Note: the PDK is modified. The flow below ran on IHP SG13G2 with a modified .lib file, in which the cells' delays, pin capacitances and power were randomly rescaled. The results are therefore not those of the original IHP SG13G2. The other PDK files (.lef, .gds, wire RC) are unchanged.

==> config.mk <==
export PLATFORM = ihp-sg13g2
export DESIGN_NAME = alu_mul_seq
export DESIGN_NICKNAME = d
export VERILOG_FILES = /design/src/rtl/alu_mul_seq.sv
export SDC_FILE = /design/constraint.sdc
export NUM_CORES = 1
export LEC_CHECK = 0
export ABC_AREA = 1
export BUFFER_PORTS_ARGS = -buffer_cell sg13g2_buf_2
export CAP_MARGIN = 5
export CORE_ASPECT_RATIO = 0.7
export CORE_MARGIN = 17
export CORE_UTILIZATION = 45
export DETAILED_ROUTE_END_ITERATION = 10
export GPL_TIMING_DRIVEN = 0
export LIB_FILES = /design/modified/sg13g2_stdcell_typ_1p20V_25C.lib
export PLACE_DENSITY = 0.78
export SLEW_MARGIN = 20
export SYNTH_ARGS = -nofsm -noshare
export SYNTH_HDL_FRONTEND = slang
export SYNTH_SLANG_ARGS = --single-unit
==> constraint.sdc <==
create_clock -name clk -period 2.9 [get_ports clk]
set_input_delay 0.58 -clock clk [delete_from_list [all_inputs] [get_ports clk]]
set_output_delay 0.58 -clock clk [all_outputs]
set_load 0.005 [all_outputs]
==> src/rtl/alu_mul_seq.sv <==
// Shift-and-add sequencer for unsigned WIDTH x WIDTH -> 2*WIDTH multiplication
// using the shared combinational ALU for one add per multiplier bit.
`timescale 1ns/1ps
module alu_mul_seq #(
  parameter int WIDTH = 32,
  parameter int CNT_W = 6
) (
  input  logic                 clk,
  input  logic                 rst_n,
  input  logic                 start,
  input  logic [WIDTH-1:0]     mcand,
  input  logic [WIDTH-1:0]     mplier,
  output logic                 busy,
  output logic                 done,
  output logic [2*WIDTH-1:0]   product,
  output logic [WIDTH-1:0]     alu_a,
  output logic [WIDTH-1:0]     alu_b,
  output logic [2:0]           alu_op,
  input  logic [WIDTH-1:0]     alu_z
);

  typedef enum logic [1:0] {IDLE, CALC, DONE} state_t;

  state_t               state_q, state_d;
  logic [WIDTH-1:0]     mc_q, mc_d;
  logic [WIDTH-1:0]     hi_q, hi_d;
  logic [WIDTH-1:0]     lo_q, lo_d;
  logic [CNT_W-1:0]     cnt_q, cnt_d;
  logic [2*WIDTH-1:0]   product_q, product_d;
  logic [WIDTH-1:0]     op_a, op_b;
  logic                 carry;

  always_ff @(posedge clk or negedge rst_n) begin
    if (!rst_n) begin
      state_q   <= IDLE;
      mc_q      <= '0;
      hi_q      <= '0;
      lo_q      <= '0;
      cnt_q     <= '0;
      product_q <= '0;
    end else begin
      state_q   <= state_d;
      mc_q      <= mc_d;
      hi_q      <= hi_d;
      lo_q      <= lo_d;
      cnt_q     <= cnt_d;
      product_q <= product_d;
    end
  end

  always_comb begin
    state_d   = state_q;
    mc_d      = mc_q;
    hi_d      = hi_q;
    lo_d      = lo_q;
    cnt_d     = cnt_q;
    product_d = product_q;
    op_a      = '0;
    op_b      = '0;
    carry     = 1'b0;
    case (state_q)
      IDLE, DONE: begin
        if (start) begin
          mc_d    = mcand;
          lo_d    = mplier;
          hi_d    = '0;
          cnt_d   = '0;
          state_d = CALC;
        end else begin
          state_d = IDLE;
        end
      end
      CALC: begin
        op_a  = hi_q;
        op_b  = lo_q[0] ? mc_q : '0;
        // ALU only returns WIDTH bits, so recover the carry-out from the sign bits
        carry = (op_a[WIDTH-1] & op_b[WIDTH-1]) |
                ((op_a[WIDTH-1] | op_b[WIDTH-1]) & ~alu_z[WIDTH-1]);
        hi_d  = {carry, alu_z[WIDTH-1:1]};
        lo_d  = {alu_z[0], lo_q[WIDTH-1:1]};
        cnt_d = cnt_q + CNT_W'(1);
        if (cnt_q == CNT_W'(WIDTH-1)) begin
          product_d = {carry, alu_z, lo_q[WIDTH-1:1]};
          state_d   = DONE;
        end
      end
      default: state_d = IDLE;
    endcase
  end

  assign alu_a   = op_a;
  assign alu_b   = op_b;
  assign alu_op  = 3'b010;
  assign busy    = (state_q == CALC);
  assign done    = (state_q == DONE);
  assign product = product_q;

endmodule

==> ihp-sg13g2_excerpts/config.mk <==
# Some lines of ihp-sg13g2/config.mk
# A value set with ?= is a default, which the design's own settings replace.
export DONT_USE_CELLS += \
sg13g2_lgcp_1 \
sg13g2_sighold \
sg13g2_slgcp_1 \
sg13g2_dfrbp_2
export IO_PLACER_V ?= Metal2
export IO_PLACER_H ?= Metal3
export CORE_MARGIN ?= 17.5
export PLACE_DENSITY ?= 0.65
export MIN_ROUTING_LAYER    ?= Metal2
export MAX_ROUTING_LAYER    ?= Metal5
==> ihp-sg13g2_excerpts/tech.lef <==
# Some lines of ihp-sg13g2/lef/sg13g2_tech.lef
LAYER Metal1
  TYPE ROUTING ;
  DIRECTION HORIZONTAL ;
  PITCH 0.42 ;
  WIDTH 0.16 ;
END Metal1
LAYER Metal2
  TYPE ROUTING ;
  DIRECTION VERTICAL ;
  PITCH 0.48 ;
  WIDTH 0.20 ;
END Metal2
LAYER Metal3
  TYPE ROUTING ;
  DIRECTION HORIZONTAL ;
  PITCH 0.42 ;
  WIDTH 0.20 ;
END Metal3
LAYER Metal4
  TYPE ROUTING ;
  DIRECTION VERTICAL ;
  PITCH 0.48 ;
  WIDTH 0.20 ;
END Metal4
LAYER Metal5
  TYPE ROUTING ;
  DIRECTION HORIZONTAL ;
  PITCH 0.42 ;
  WIDTH 0.20 ;
END Metal5
# Some lines of ihp-sg13g2/lef/sg13g2_stdcell.lef
SITE CoreSite
  CLASS CORE ;
  SIZE 0.48 BY 3.78 ;
END CoreSite
==> ihp-sg13g2_excerpts/setRC.tcl <==
# Some lines of ihp-sg13g2/setRC.tcl
# Resistance in kohm and capacitance in pF, per um of wire. Final timing uses extracted values instead.
set_layer_rc -layer Metal2 -resistance 2.53519E-03 -capacitance 1.69121E-04
set_layer_rc -layer Metal3 -resistance 1.54329E-03 -capacitance 1.82832E-04
set_layer_rc -layer Metal4 -resistance 6.31424E-04 -capacitance 1.66454E-04
set_layer_rc -layer Metal5 -resistance 6.84051E-04 -capacitance 8.57431E-05
set_wire_rc -signal -resistance 2.07259E-03 -capacitance 1.73072E-04
set_wire_rc -clock -resistance 2.48603E-03 -capacitance 1.44812E-04
==> ihp-sg13g2_excerpts/modified/cells.lib <==
/* modified .lib (not the original values) */
/* An excerpt, not the whole library; the values are the modified ones that the flow read. It holds,
   for a selection of cell families, the type with the most instances after synthesis of run 1. It
   also covers part of the worst setup path after synthesis of run 1. Some of that path's arcs have
   their delay table, with only the index points near the path's slews and loads. The other tables
   are samples, cut to their first index points. Other cells, attributes and tables are omitted. */
/* /design/modified/sg13g2_stdcell_typ_1p20V_25C.lib (modified) */
library (sg13g2_stdcell_typ_1p20V_25C) {
  delay_model : table_lookup;
  capacitive_load_unit (1,pf);
  leakage_power_unit : "1pW";
  time_unit : "1ns";
  voltage_unit : "1V";
  input_threshold_pct_fall : 50;
  input_threshold_pct_rise : 50;
  nom_voltage : 1.2;
  output_threshold_pct_fall : 50;
  output_threshold_pct_rise : 50;
  slew_lower_threshold_pct_fall : 20;
  slew_lower_threshold_pct_rise : 20;
  slew_upper_threshold_pct_fall : 80;
  slew_upper_threshold_pct_rise : 80;
  power_lut_template (POWER_7x7ds1) {
    variable_1 : input_transition_time;
    variable_2 : total_output_net_capacitance;
  }
  lu_table_template (TIMING_DELAY_7x7ds1) {
    variable_1 : input_net_transition;
    variable_2 : total_output_net_capacitance;
  }
  power_lut_template (passive_POWER_7x1ds1) {
    variable_1 : input_transition_time;
  }
  cell (sg13g2_a22oi_1) {
    area : 10.8486;
    cell_leakage_power : 299.948;
    pin (Y) {
      direction : "output";
      function : "!((A1*A2)+(B1*B2))";
      timing () {
        related_pin : "A1";
        timing_sense : negative_unate;
        timing_type : combinational;
        cell_rise (TIMING_DELAY_7x7ds1) {
          index_1 ("0.0186, 0.0966, 0.174");
          index_2 ("0.001, 0.0234");
          values ( \
            "0.0800314, 0.274614", \
            "0.121401, 0.323907", \
            "0.146003, 0.364937" \
          );
        }
      }
    }
    pin (A1) {
      direction : "input";
      capacitance : 0.00291739;
    }
    pin (A2) {
      direction : "input";
      capacitance : 0.00290995;
    }
    pin (B1) {
      direction : "input";
      capacitance : 0.0028556;
    }
    pin (B2) {
      direction : "input";
      capacitance : 0.00283447;
    }
  }
  cell (sg13g2_buf_1) {
    area : 7.2576;
    cell_leakage_power : 161.063;
    pin (X) {
      direction : "output";
      function : "A";
      timing () {
        related_pin : "A";
        timing_sense : positive_unate;
        timing_type : combinational;
        cell_fall (TIMING_DELAY_7x7ds1) {
          index_1 ("0.0186, 0.0966");
          index_2 ("0.001, 0.0234, 0.039");
          values ( \
            "0.0837903, 0.171547, 0.227011", \
            "0.135915, 0.225996, 0.281565" \
          );
        }
      }
    }
    pin (A) {
      direction : "input";
      capacitance : 0.00210495;
    }
  }
  cell (sg13g2_buf_4) {
    area : 14.5152;
    pin (X) {
      direction : "output";
      function : "A";
      timing () {
        related_pin : "A";
        timing_sense : positive_unate;
        timing_type : combinational;
        cell_rise (TIMING_DELAY_7x7ds1) {
          index_1 ("0.0186, 0.0966, 0.174");
          index_2 ("0.001, 0.0936, 0.156");
          values ( \
            "0.112672, 0.23289, 0.302885", \
            "0.178974, 0.301073, 0.370704", \
            "0.22589, 0.351921, 0.421283" \
          );
        }
      }
    }
    pin (A) {
      direction : "input";
      capacitance : 0.003443;
    }
  }
  cell (sg13g2_dfrbpq_1) {
    area : 48.9888;
    cell_leakage_power : 1112.92;
    pin (Q) {
      direction : "output";
      function : "IQ";
      timing () {
        related_pin : "CLK";
        timing_sense : non_unate;
        timing_type : rising_edge;
        cell_rise (TIMING_DELAY_7x7ds1) {
          index_1 ("0.0186, 0.0966");
          index_2 ("0.001, 0.0234, 0.039");
          values ( \
            "0.226652, 0.321256, 0.384064", \
            "0.28113, 0.376568, 0.439544" \
          );
        }
      }
    }
    pin (CLK) {
      direction : "input";
      capacitance : 0.00268659;
      internal_power () {
        rise_power (passive_POWER_7x1ds1) {
          index_1 ("0.0186, 0.0966");
          values ( \
            "0.0121515, 0.0117266" \
          );
        }
      }
    }
    pin (D) {
      direction : "input";
      capacitance : 0.00137703;
    }
    pin (RESET_B) {
      direction : "input";
      capacitance : 0.00493406;
    }
    ff (IQ,IQN) {
      clear : "RESET_B'";
      clocked_on : "CLK";
      next_state : "D";
    }
  }
  cell (sg13g2_inv_1) {
    area : 5.4432;
    cell_leakage_power : 115.296;
    pin (Y) {
      direction : "output";
      function : "!(A)";
      timing () {
        related_pin : "A";
        timing_sense : negative_unate;
        timing_type : combinational;
        cell_fall (TIMING_DELAY_7x7ds1) {
          index_1 ("0.0186, 0.0966");
          index_2 ("0.001, 0.0234");
          values ( \
            "0.0308199, 0.11183", \
            "0.0615105, 0.182668" \
          );
        }
      }
    }
    pin (A) {
      direction : "input";
      capacitance : 0.00237998;
    }
  }
  cell (sg13g2_mux2_1) {
    area : 18.144;
    cell_leakage_power : 270.973;
    pin (X) {
      direction : "output";
      function : "(!S*A0)+(S*A1)";
      timing () {
        related_pin : "A0";
        timing_sense : positive_unate;
        timing_type : combinational;
        cell_rise (TIMING_DELAY_7x7ds1) {
          index_1 ("0.0186, 0.0966, 0.174");
          index_2 ("0.001, 0.0234");
          values ( \
            "0.113533, 0.215019", \
            "0.164568, 0.266532", \
            "0.199297, 0.302544" \
          );
        }
      }
    }
    pin (A0) {
      direction : "input";
      capacitance : 0.00300299;
    }
    pin (A1) {
      direction : "input";
      capacitance : 0.00311538;
    }
    pin (S) {
      direction : "input";
      capacitance : 0.00545433;
    }
  }
  cell (sg13g2_nand2_1) {
    area : 7.2576;
    cell_leakage_power : 168.991;
    pin (Y) {
      direction : "output";
      function : "!(A*B)";
      timing () {
        related_pin : "A";
        timing_sense : negative_unate;
        timing_type : combinational;
        cell_fall (TIMING_DELAY_7x7ds1) {
          index_1 ("0.0186, 0.0966");
          index_2 ("0.001, 0.0234");
          values ( \
            "0.0431135, 0.177523", \
            "0.0756916, 0.236807" \
          );
        }
      }
      internal_power () {
        related_pin : "B";
        rise_power (POWER_7x7ds1) {
          index_1 ("0.0186, 0.0966, 0.174");
          index_2 ("0.001, 0.0234");
          values ( \
            "0.00287722, 0.00309485", \
            "0.00265221, 0.00289405", \
            "0.00282381, 0.0028031" \
          );
        }
      }
    }
    pin (A) {
      direction : "input";
      capacitance : 0.00210673;
    }
    pin (B) {
      direction : "input";
      capacitance : 0.00217403;
    }
  }
  cell (sg13g2_nor2_1) {
    area : 7.2576;
    cell_leakage_power : 166.676;
    pin (Y) {
      direction : "output";
      function : "!(A+B)";
      internal_power () {
        related_pin : "B";
        rise_power (POWER_7x7ds1) {
          index_1 ("0.0186, 0.0966");
          index_2 ("0.001, 0.0234, 0.039");
          values ( \
            "0.0027482, 0.00326222, 0.00326531", \
            "0.00264557, 0.00295059, 0.00299429" \
          );
        }
      }
    }
    pin (A) {
      direction : "input";
      capacitance : 0.00261498;
    }
    pin (B) {
      direction : "input";
      capacitance : 0.00251039;
    }
  }
  cell (sg13g2_nor2_2) {
    area : 10.8864;
    pin (Y) {
      direction : "output";
      function : "!(A+B)";
      timing () {
        related_pin : "B";
        timing_sense : negative_unate;
        timing_type : combinational;
        cell_rise (TIMING_DELAY_7x7ds1) {
          index_1 ("0.0186, 0.0966");
          index_2 ("0.001, 0.0234");
          values ( \
            "0.0326139, 0.104283", \
            "0.0541641, 0.139904" \
          );
        }
      }
    }
    pin (A) {
      direction : "input";
      capacitance : 0.00499086;
    }
    pin (B) {
      direction : "input";
      capacitance : 0.00481972;
    }
  }
  cell (sg13g2_nor2b_1) {
    area : 9.072;
    pin (Y) {
      direction : "output";
      function : "!(A+!B_N)";
      timing () {
        related_pin : "A";
        timing_sense : negative_unate;
        timing_type : combinational;
        cell_rise (TIMING_DELAY_7x7ds1) {
          index_1 ("0.0186, 0.0966, 0.174, 0.3294");
          index_2 ("0.001, 0.0234, 0.039");
          values ( \
            "0.0370881, 0.176492, 0.271169", \
            "0.0611668, 0.213528, 0.308325", \
            "0.0741471, 0.248642, 0.344934", \
            "0.0918516, 0.30974, 0.415836" \
          );
        }
      }
    }
    pin (A) {
      direction : "input";
      capacitance : 0.00251419;
    }
    pin (B_N) {
      direction : "input";
      capacitance : 0.0019487;
    }
  }
  cell (sg13g2_o21ai_1) {
    area : 9.072;
    cell_leakage_power : 158.3;
    pin (Y) {
      direction : "output";
      function : "!((A1+A2)*B1)";
      timing () {
        related_pin : "A1";
        timing_sense : negative_unate;
        timing_type : combinational;
        cell_rise (TIMING_DELAY_7x7ds1) {
          index_1 ("0.0186, 0.0966");
          index_2 ("0.001, 0.0234");
          values ( \
            "0.111625, 0.373457", \
            "0.159232, 0.427573" \
          );
        }
      }
    }
    pin (A1) {
      direction : "input";
      capacitance : 0.00337155;
    }
    pin (A2) {
      direction : "input";
      capacitance : 0.0033406;
    }
    pin (B1) {
      direction : "input";
      capacitance : 0.00320963;
    }
  }
  cell (sg13g2_tiehi) {
    area : 7.2576;
    cell_leakage_power : 101.616;
    pin (L_HI) {
      direction : "output";
      function : "1";
    }
  }
}
The following results are with the modified .lib, not the original.
Yosys cells after proc, flatten, opt, wreduce, memory -nomap -nowiden. Cells that the tools add are included.

Flip-flop bits (word level): 168. Output and inout bits: 133. Word-level logic and storage cells: 35. Input port bits: 99.

Bitwise gates (word level): 5. Add/subtract/negate cells: 1. Reduce and logical (&&, ||, !) cells: 6. Muxes and demuxes: 12. Eq/ne operators: 5.

Operators by type and width (count): 32-bit two-way mux (5); 32-bit one-hot mux with 2 select lines (2); 6-bit one-hot mux with 2 select lines (1); 6-bit by 1-bit adder with 6-bit output (second input constant) (1); 6-bit by 5-bit equality test with 1-bit output (second input constant) (1); 6-bit two-way mux (1); 2-bit AND reduction (3); 2-bit one-hot mux with 2 select lines (1); 1-bit bitwise AND (2); 2-bit by 1-bit equality test with 1-bit output (second input constant) (1); 2-bit equality test (second input constant) (1); 2-bit zero test (1); 2-bit two-way mux (1); 2-bit by 1-bit inequality test with 1-bit output (second input constant) (1); 2-bit inequality test (second input constant) (1); 1-bit OR (2); 2-bit nonzero test (1); 2-bit OR reduction (1); 1-bit two-way mux (1); 1-bit NOT (1).

Logic depth before layout (Yosys ltp). Gate-level depths: netlist of run 1.

Word-level depth: 5. Depth in mapped cells: 11. Mapped depth without buffers: 8.

Worst setup path before layout of run 1. Ideal clock, no wire load.

Kind: reg2out. Start: reg state_q[0]. End: out alu_b[10]. Slack: 1.272 ns. Data required time: 2.320 ns. Stages on the path, launching flop included: 8. Arrival: 1.048 ns. Path buffers: 3. Cell sequence: dfrbpq_1 inv_1 nor2_2 buf_4 nand2_1 buf_1 buf_1 nor2b_1.

Cells in the longest elaborated chain, start to end: 2.

Ends and longest elaborated chain: start, declared (line 24) `state_t state_q, state_d;`; start signal, assigned (line 42) `state_q <= state_d;`; 2-bit by 1-bit equality test with 1-bit output (line 61) `case (state_q)`; 32-bit two-way mux (line 61); end, declared (line 17) `output logic [WIDTH-1:0] alu_b,`.

Every way passes these cells.

Worst setup path in the final report of run 1.
Start: reg state_q[0]. End: out alu_b[7].

Same word-level chain as after synthesis.

Cells and area after synthesis of run 1, for the excerpt's cell types.
Instances and area: dfrbpq_1 (count 168, area of all instances 8230.1 um2); nor2_1 (count 159, area of all instances 1154.0 um2); nand2_1 (count 146, area of all instances 1059.6 um2); nor2b_1 (count 78, area of all instances 707.6 um2); inv_1 (count 54, area of all instances 293.9 um2); o21ai_1 (count 33, area of all instances 299.4 um2); mux2_1 (count 32, area of all instances 580.6 um2); buf_1 (count 17, area of all instances 123.4 um2); buf_4 (count 14, area of all instances 203.2 um2); a22oi_1 (count 14, area of all instances 151.9 um2); nor2_2 (count 1, area of all instances 10.9 um2); tiehi (count 1, area of all instances 7.3 um2); types not in the excerpt (11) (count 75, area of all instances 840.1 um2); total (count 792, area of all instances 13661.9 um2).

Cell delays on the worst setup path before layout of run 1. Ideal clock, no wire load.

Kind: reg2out. Launch clock arrival: 0.0000 ns.

Arcs: dfrbpq_1 (arc CLK to Q, transitions rise to rise, input transition 0.0000 ns, load 0.0050 pF, arc delay 0.2305 ns, arrival at the output 0.2305 ns); inv_1 (arc A to Y, transitions rise to fall, input transition 0.0471 ns, load 0.0068 pF, arc delay 0.0667 ns, arrival at the output 0.2972 ns); nor2_2 (arc B to Y, transitions fall to rise, input transition 0.0501 ns, load 0.0060 pF, arc delay 0.0586 ns, arrival at the output 0.3559 ns); buf_4 (arc A to X, transitions rise to rise, input transition 0.0508 ns, load 0.0225 pF, arc delay 0.1681 ns, arrival at the output 0.5240 ns); nand2_1 (arc A to Y, transitions rise to fall, input transition 0.0647 ns, load 0.0021 pF, arc delay 0.0696 ns, arrival at the output 0.5936 ns); buf_1 (arc A to X, transitions fall to fall, input transition 0.0481 ns, load 0.0114 pF, arc delay 0.1449 ns, arrival at the output 0.7384 ns); buf_1 (arc A to X, transitions fall to fall, input transition 0.0724 ns, load 0.0245 pF, arc delay 0.2130 ns, arrival at the output 0.9514 ns); nor2b_1 (arc A to Y, transitions fall to rise, input transition 0.1327 ns, load 0.0050 pF, arc delay 0.0963 ns, arrival at the output 1.0477 ns).

Arrival: 1.0477 ns. Data required time: 2.3200 ns. Slack: 1.2723 ns.

The following results are with the modified .lib, not the original.
==> metrics.yaml, run 1 <==
final_max_slew_viol_count: 0
vias_per_cell: 5.38
start_util: 0.458
critPathSlowestCell: "dfrbpq_1"
cp.required_ns: 2.32
grt-ovfl-total: 0
floorplan.rows: 38
violations: "fanout limit"
grtUsageTotal: 0.0979
syn_to_final_growth_pct: 31.8
cts_made_buffers: 49
tap_cells: 0
synth_area_leader_cell: "dfrbpq_1"
wirelength_mm: 32.3
rsz0062_at_grt: "no"
multi_input_area_um2: 4470
place.gp.congestion: 0.549
fp.dieH_um: 180
synth_area_um2: 13700
hp-class: "in2reg"
route.detailed.drc: 0
antenna_cells: 0
drive_above_1_share: 0.298
final_common_cell: "buf_2"
critPathMaxFanout: 8
ys_ff_latch: 168
tightest_slew_ns: 0.439
ant_nets: 0
vias: 6209
cpMostUsedCell: "buf_8"
clk_pin_slew_worst_paths_ns: 0.04
clock-sinks: 168
regArea_um2: 8230
crit_path_max_incr_delay_ns: 0.28
clock-root-buffer: "buf_8"
synth.top_cell.area_share: 0.602
drv_fanout: 1
outcome: "finished with violations"
grt_pass1_wl_mm: 48.1
cts_htree_levels: 5
layout_common_cells: "252 x buf_2, 168 x dfrbpq_1, 159 x nor2_1"
yosys-top-cells-area: "dfrbpq_1 60%, nor2_1 8.4%, nand2_1 7.8%"
syn_inst: 792
critPathArrivalTime_ns: 2.13
ios: 232
ys_seq_area_frac: 0.602
layout.nets: 1247
dp.cells: 1096
cts_tree: "built"
path_cells: "inv_2 -> nor2_2 -> buf_8 -> buf_8 -> nand2_2 -> buf_8 -> buf_2 -> buf_8 -> nor2b_1 -> buf_2"
grt_pass1_vias: 6805
fin_crit_sh: 0.935
grt_max_degree: 17
layout_min_cycle_time_ns: 2.71
drtPass1Iterations: 4
ir_worst_vdd_mv: 6.65
portBuffers: 228
cts_buffer_depth: 3
wl_per_cell_um: 28.0
critPathKind: "reg2out"
fmax_mhz: 369
p_leak_nw: 1540
synth.distinct_cells: 23
dieArea_um2: 43600
antenna_found_initial: 0
avgSynthCellArea_um2: 17.3
stdcell_count: 1154
coreArea_um2: 29900
fillers: 1584
relSlewSlack: 0.825
cp-end-kind: "primary output"
first_iter_violations: 215
cp-start-kind: "flip-flop"
p_per_area_nw_per_um2: 689
clk_latency_ns: 0.62
hold_viol: 0
yosysWarnings: 1
maxCapViolCount: 0
hold_ws_ns: 0.198
dp_hpwl_mm: 25.7
die_x_um: 242
setup_viol: 0
fin_worst_skew_ns: 0.00523
[path summary, 6_finish.rpt]
check / slack [ns] / start / end / depth (start not counted)
worst max-delay path: 0.19 / state_q[0]$_DFFE_PN0P_ / alu_b[7] / 10
worst min-delay path: 0.20 / alu_z[0] / product[31]$_DFFE_PN0P_ / 3
worst max register to register: 0.43 / cnt_q[0]$_DFFE_PN0P_ / product[48]$_DFFE_PN0P_ / 10
worst min register to register: 0.41 / product[5]$_DFFE_PN0P_ / product[5]$_DFFE_PN0P_ / 2
max in group asynchronous: 1.00 / rst_n / product[39]$_DFFE_PN0P_ / 5
min in group asynchronous: 0.84 / rst_n / product[62]$_DFFE_PN0P_ / 3
[critical path: cells and delay by family, from the launching register on]
family,cells,cell delay [ns]
buffers and inverters,7,0.96
DFF,1,0.28
and+or+nand+nor,3,0.27
[per-stage QoR]
step           utilization  setup TNS (ns)  total power, mW  setup WS [ns]  instance area [um2]
6_report             0.603               0             12.4          0.189                18000
5_1_grt              0.603               0             12.9        0.00322                18000
4_1_cts              0.600               0             12.4         0.0262                17900
3_5_place_dp         0.545               0             8.32          0.349                16300
3_3_place_gp         0.527         -239.57             8.11          -1.49                15700
2_1_floorplan            -               0             6.69           1.27                13700
[power by group]
group          internal (mW)  switching (mW)
Clock                   3.23           0.732
Combinational           2.11            1.13
Sequential              4.88           0.320
[timing repair]
action | 4_1_cts | 5_1_grt
resized for setup | 18 | 12
hold buffers | 0 | 0
pin swaps | 0 | 1
cloned | 0 | 0
setup buffers | 0 | 1
setup endpoints to repair | 54 | 51
[synth_stat cells]
cell	instances
nor2_2	1
buf_8	9
inv_2	1
tiehi	1
nand3_1	3
buf_2	11
inv_4	1
nor2_1	159
nand2_1	146
a22oi_1	14
inv_1	54
buf_4	14
nor3_1	40
a21oi_1	4
nand2_2	2
nor3_2	2
mux2_1	32
dfrbpq_1	168
tielo	1
nor4_2	1
o21ai_1	33
nor2b_1	78
buf_1	17
[area by class of cell]
| cell class | count | share of cell area |
|---|---|---|
| sequential | 168 | 0.457 |
| multi-input combinational | 515 | 0.248 |
| timing repair buffer | 304 | 0.150 |
| clock buffer | 57 | 0.0876 |
| buffer | 51 | 0.0381 |
| inverter | 56 | 0.0175 |
| tie | 3 | 0.00121 |
[sequential cells by signal, indices dropped and copies added (netlist names)]
signal / count
hi_q: 32
state_q: 2
product: 64
lo_q: 32
mc_q: 32
cnt_q: 6
[per-layer routing]
metal / global-route usage / vias to the layer above / wire (um)
Metal2: 0.223 / 2822 / 16700
Metal3: 0.172 / 61 / 15100
Metal1: - / 3326 / -
Metal4: 0.00248 / 0 / 416
Metal5: 0 / - / 0
[cell families after synthesis]
kind of cell / synth area share
and+or+nand+nor: 0.249
DFF: 0.602
buffers and inverters: 0.0696
AOI/OAI and AO/OA: 0.0357
muxes: 0.0425
other: 0.00106
Power figures use the tool's default switching activity.
==> inputs of run 2 (changes only) <==
==> constraint.sdc (replaced) <==
create_clock -name clk -period 2.9 [get_ports clk]
set_input_delay 0.435 -clock clk [delete_from_list [all_inputs] [get_ports clk]]
set_output_delay 0.435 -clock clk [all_outputs]
set_load 0.005 [all_outputs]
The following results are with the modified .lib, not the original.
==> run 2 against run 1 <==
  * The flow still finishes with violations (fanout limit)
  * Highest routed layer unchanged
  * Via count shrank 0.43%
  * First-iteration DRC count decreased by 4.7%
  * Clock power barely moved
  * Final cell count about the same
  * Count of clock-buffer cells in the layout did not move
==> metrics.yaml, run 2 (same netlist as run 1, synthesis figures left out) <==
portBuffers: 228
wirelength_mm: 32.2
drv_fanout: 1
clkPwrFrac: 0.322
maxCapViolCount: 0
fillers: 1588
cp.required_ns: 2.47
outcome: "finished with violations"
multi_input_area_um2: 4470
clk_latency_ns: 0.63
cts_hold_buf: 0
critPathArrivalTime_ns: 2.22
dp_hpwl_mm: 25.7
cts_tree: "built"
dp.cells: 1096
wl_per_cell_um: 27.9
final_common_cell: "buf_2"
fin_worst_skew_ns: 0.00467
syn_to_final_growth_pct: 31.3
fmax_mhz: 376
cp-start-kind: "flip-flop"
critPathMaxFanout: 8
clk_pin_slew_worst_paths_ns: 0.04
antenna_found_initial: 0
p_sw_frac: 0.176
hp-class: "in2reg"
drive_above_1_share: 0.295
drtPass1Iterations: 4
combinationalPowerShare: 0.256
p_per_area_nw_per_um2: 687
power.total_mw: 12.3
largest_reg_flops: 64
fin_crit_sh: 0.917
antenna_cells: 0
route.detailed.drc: 0
cts_htree_levels: 5
layout.nets: 1246
tns_ns: 0
pwr-share-seq: 0.422
vias_per_cell: 5.36
regArea_um2: 8230
ir_worst_vdd_mv: 9.90
grtUsageTotal: 0.0978
hold_viol: 0
fp.dieH_um: 180
violations: "fanout limit"
grt_max_degree: 17
ant_nets: 0
start_util: 0.458
first_iter_violations: 205
p_leak_nw: 1540
layout_min_cycle_time_ns: 2.66
p_switching_mw: 2.17
final_max_slew_viol_count: 0
grt-ovfl-total: 0
intPower_mw: 10.1
cts_buffer_depth: 3
clock-sinks: 168
clock-root-buffer: "buf_8"
cp-end-kind: "primary output"
setup_viol: 0
vias: 6182
critPathKind: "reg2out"
tightest_slew_ns: 0.444
place.gp.congestion: 0.549
dieArea_um2: 43600
stdcell_count: 1153
die_x_um: 242
layout_common_cells: "251 x buf_2, 168 x dfrbpq_1, 159 x nor2_1"
grt_pass1_wl_mm: 48.0
floorplan.rows: 38
grt_pass1_vias: 6802
relSlewSlack: 0.823
ios: 232
cts_made_buffers: 49
tap_cells: 0
coreArea_um2: 29900
run 2: cell types whose count changed in the layout (fill, tap and decap cells not counted), sizes merged:
cell / change
buf: -1
run 2: final timing paths:
path | from | end | slack [ns] | cells after the start
worst max-delay path | state_q[0]$_DFFE_PN0P_ | alu_b[7] | 0.24 | 10
worst min-delay path | alu_z[0] | product[31]$_DFFE_PN0P_ | 0.05 | 3
worst max register to register | cnt_q[0]$_DFFE_PN0P_ | product[48]$_DFFE_PN0P_ | 0.43 | 10
worst min register to register | lo_q[1]$_DFFE_PN0P_ | product[0]$_DFFE_PN0P_ | 0.41 | 2
max in group asynchronous | rst_n | product[39]$_DFFE_PN0P_ | 1.14 | 5
min in group asynchronous | rst_n | product[62]$_DFFE_PN0P_ | 0.69 | 3
run 2: routing by layer:
layer	GRT usage	wire length, um	up-vias	part of all wire
Metal4	0.00248	378	0	0.012
Metal5	0	0	-	0
Metal3	0.172	15100	52	0.47
Metal1	-	-	3327	-
Metal2	0.222	16700	2803	0.52
run 2: per-stage QoR:
step	cell area [um2]	util	hold WS (ns)	setup WS [ns]
2_1_floorplan	13700	-	0.382	1.42
3_3_place_gp	15700	0.527	0.392	-1.35
3_5_place_dp	16300	0.545	0.393	0.434
4_1_cts	17900	0.599	0.0118	0.00530
5_1_grt	17900	0.601	0.0180	-0.00195
6_report	17900	0.601	0.0529	0.241
run 2: critical path, cell delays in order, from the launching register on:
cell      delay [ns]
dfrbpq_1        0.27
inv_1           0.08
nor2_2          0.07
buf_4           0.17
buf_4           0.20
nand2_2         0.10
buf_8           0.16
buf_2           0.14
buf_4           0.17
nor2b_1         0.08
buf_2           0.15
run 2: power groups by stage:
stage          registers, mW  logic, mW  clock network [mW]
2_1_floorplan           5.16       1.54                   0
3_3_place_gp            5.25       2.86                   0
3_5_place_dp            5.24       3.08                   0
4_1_cts                 5.20       3.11                3.99
5_1_grt                 5.28       3.42                4.10
6_report                5.20       3.16                3.97
run 2: layout make-up:
class	instances	share of cell area
Buffer	51	0.0368
Clock buffer	57	0.0879
Inverter	56	0.0174
Multi-Input combinational cell	515	0.249
Sequential cell	168	0.459
Tie cell	3	0.00121
Timing Repair Buffer	303	0.149
run 2: what timing repair did:
action / CTS / global route
endpoints found under the setup margin: 45 / 48
gates resized for setup: 5 / 16
cloned: 0 / 0
setup buffers: 0 / 0
==> inputs of run 3 (changes only) <==
--- a/config.mk
+++ b/config.mk
@@ -15,6 +15,7 @@
 export GPL_TIMING_DRIVEN = 0
 export LIB_FILES = /design/modified/sg13g2_stdcell_typ_1p20V_25C.lib
 export PLACE_DENSITY = 0.78
+export RECOVER_POWER = 50
 export SLEW_MARGIN = 20
 export SYNTH_ARGS = -nofsm -noshare
 export SYNTH_HDL_FRONTEND = slang
The following results are with the modified .lib, not the original.
==> run 3 against run 2 <==
  * The flow still finishes with violations (fanout limit)
  * Critical path type unchanged
  * Critical endpoint is now alu_a[17]
  * Via count increased by 0.19%
  * Largest power group unchanged
  * Cell area shrank 0.96%
  * Count of clock-buffer cells in the layout is the same
==> metrics.yaml, run 3 (same netlist as run 1, synthesis figures left out) <==
fillers: 1612
maxCapViolCount: 0
grtUsageTotal: 0.0978
relSlewSlack: 0.825
drtPass1Iterations: 4
wl_metal2_mm: 16.5
clock-root-buffer: "buf_8"
tap_cells: 0
reg2reg_from: "cnt_q[0]$_DFFE_PN0P_"
combinationalPowerShare: 0.245
violations: "fanout limit"
drive_above_1_share: 0.245
clock-sinks: 168
layout.nets: 1246
cts_setup_buffers: 0
p_switching_mw: 2.16
fmax_mhz: 376
stdcell_count: 1153
intPower_mw: 9.98
clk_pin_slew_worst_paths_ns: 0.04
r2r_end: "product[48]$_DFFE_PN0P_"
p_leak_nw: 1550
place.gp.congestion: 0.549
wl_per_cell_um: 27.9
vias_per_cell: 5.37
cp.required_ns: 2.47
critPathMaxFanout: 8
layout_common_cells: "200 x buf_2, 168 x dfrbpq_1, 159 x nor2_1"
start_util: 0.458
layout_min_cycle_time_ns: 2.66
wl_metal3_mm: 15.2
top_layer_used: "Metal4"
grt_pass1_vias: 6802
ant_nets: 0
grt-ovfl-total: 0
crit_start: "state_q[0]$_DFFE_PN0P_"
critPathKind: "reg2out"
p_per_area_nw_per_um2: 683
largest_reg_flops: 64
setup_viol: 0
fp.dieH_um: 180
grt_pass1_wl_mm: 48.0
die_x_um: 242
p_sw_frac: 0.178
reg2reg_setup_slack_ns: 0.46
grt_max_degree: 17
clk_latency_ns: 0.62
tightest_slew_ns: 0.438
clkPwrFrac: 0.327
antenna_found_initial: 0
coreArea_um2: 29900
outcome: "finished with violations"
pwr-share-seq: 0.428
cts_resized: 5
hold_ws_ns: 0.0541
portBuffers: 228
antenna_cells: 0
floorplan.rows: 38
drv_fanout: 1
cts_made_buffers: 49
endpoint: "alu_a[17]"
cts_hold_buf: 0
dieArea_um2: 43600
route.detailed.drc: 0
vias: 6194
first_iter_violations: 218
ir_worst_vdd_mv: 6.59
ios: 232
critPathArrivalTime_ns: 2.22
syn_to_final_growth_pct: 30.0
cts_tree: "built"
regArea_um2: 8230
cp-start-kind: "flip-flop"
wirelength_mm: 32.1
hp-class: "in2reg"
metal4_length_um: 478
cp-end-kind: "primary output"
multi_input_area_um2: 4470
tns_ns: 0
cts_htree_levels: 5
fin_crit_sh: 0.916
cts_buffer_depth: 3
final_common_cell: "buf_2"
dp.cells: 1096
fin_worst_skew_ns: 0.00513
hold_viol: 0
final_max_slew_viol_count: 0
ff2ff_path_depth: 10
dp_hpwl_mm: 25.7
==> run 3: cell types whose count changed in the layout (fill, tap and decap cells not counted) <==
cell   delta
inv_4     -1
buf_2    -51
buf_1    +56
inv_2     -1
buf_4     -1
buf_8     -4
inv_1     +2
==> run 3: worst min-delay path by stage <==
| stage | start | to | slack (ns) | cells past startpoint |
|---|---|---|---|---|
| finish | alu_z[0] | product[31]$_DFFE_PN0P_ | 0.05 | 3 |
| global route | alu_z[0] | product[31]$_DFFE_PN0P_ | 0.02 | 3 |
| CTS | alu_z[0] | product[31]$_DFFE_PN0P_ | 0.01 | 3 |
| detailed placement | product[23]$_DFFE_PN0P_ | product[23]$_DFFE_PN0P_ | 0.39 | 2 |
| global placement | product[5]$_DFFE_PN0P_ | product[5]$_DFFE_PN0P_ | 0.39 | 2 |
| floorplan | lo_q[1]$_DFFE_PN0P_ | product[0]$_DFFE_PN0P_ | 0.38 | 2 |
==> run 3: per-stage QoR <==
stage / power [mW] / util / cell area (um2) / setup WS, ns
2_1_floorplan: 6.69 / - / 13700 / 1.42
3_3_place_gp: 8.11 / 0.527 / 15700 / -1.35
3_5_place_dp: 8.32 / 0.545 / 16300 / 0.434
4_1_cts: 12.3 / 0.599 / 17900 / 0.00530
5_1_grt: 12.6 / 0.595 / 17800 / -0.00195
6_report: 12.1 / 0.595 / 17800 / 0.243
==> run 3: area by class of cell <==
| type | count | share of cell area |
|---|---|---|
| buffer | 51 | 0.0328 |
| clock buffer | 57 | 0.0888 |
| inverter | 56 | 0.0172 |
| multi-input combinational | 515 | 0.252 |
| sequential | 168 | 0.463 |
| tie | 3 | 0.00123 |
| timing repair buffer | 303 | 0.145 |
==> run 3: metal layers <==
metal   global-route usage  up-vias
Metal1                   -     3327
Metal2               0.222     2807
Metal3               0.172       60
Metal4             0.00248        0
Metal5                   0        -
==> run 3: worst max-delay path: stages, from the launching register on <==
cell and delay (ns):
dfrbpq_1 0.26, inv_1 0.08, nor2_2 0.05, inv_1 0.09
buf_2 0.20, buf_4 0.24, buf_1 0.23, buf_4 0.26
nor2b_1 0.06, buf_2 0.13
==> run 3: power groups by stage <==
stage / combinational, mW / sequential, mW / clock (mW)
after CTS: 3.11 / 5.20 / 3.99
after detailed placement: 3.08 / 5.24 / 0
after floorplan: 1.54 / 5.16 / 0
after global routing: 3.24 / 5.27 / 4.10
final: 2.98 / 5.20 / 3.96
after global placement: 2.86 / 5.25 / 0
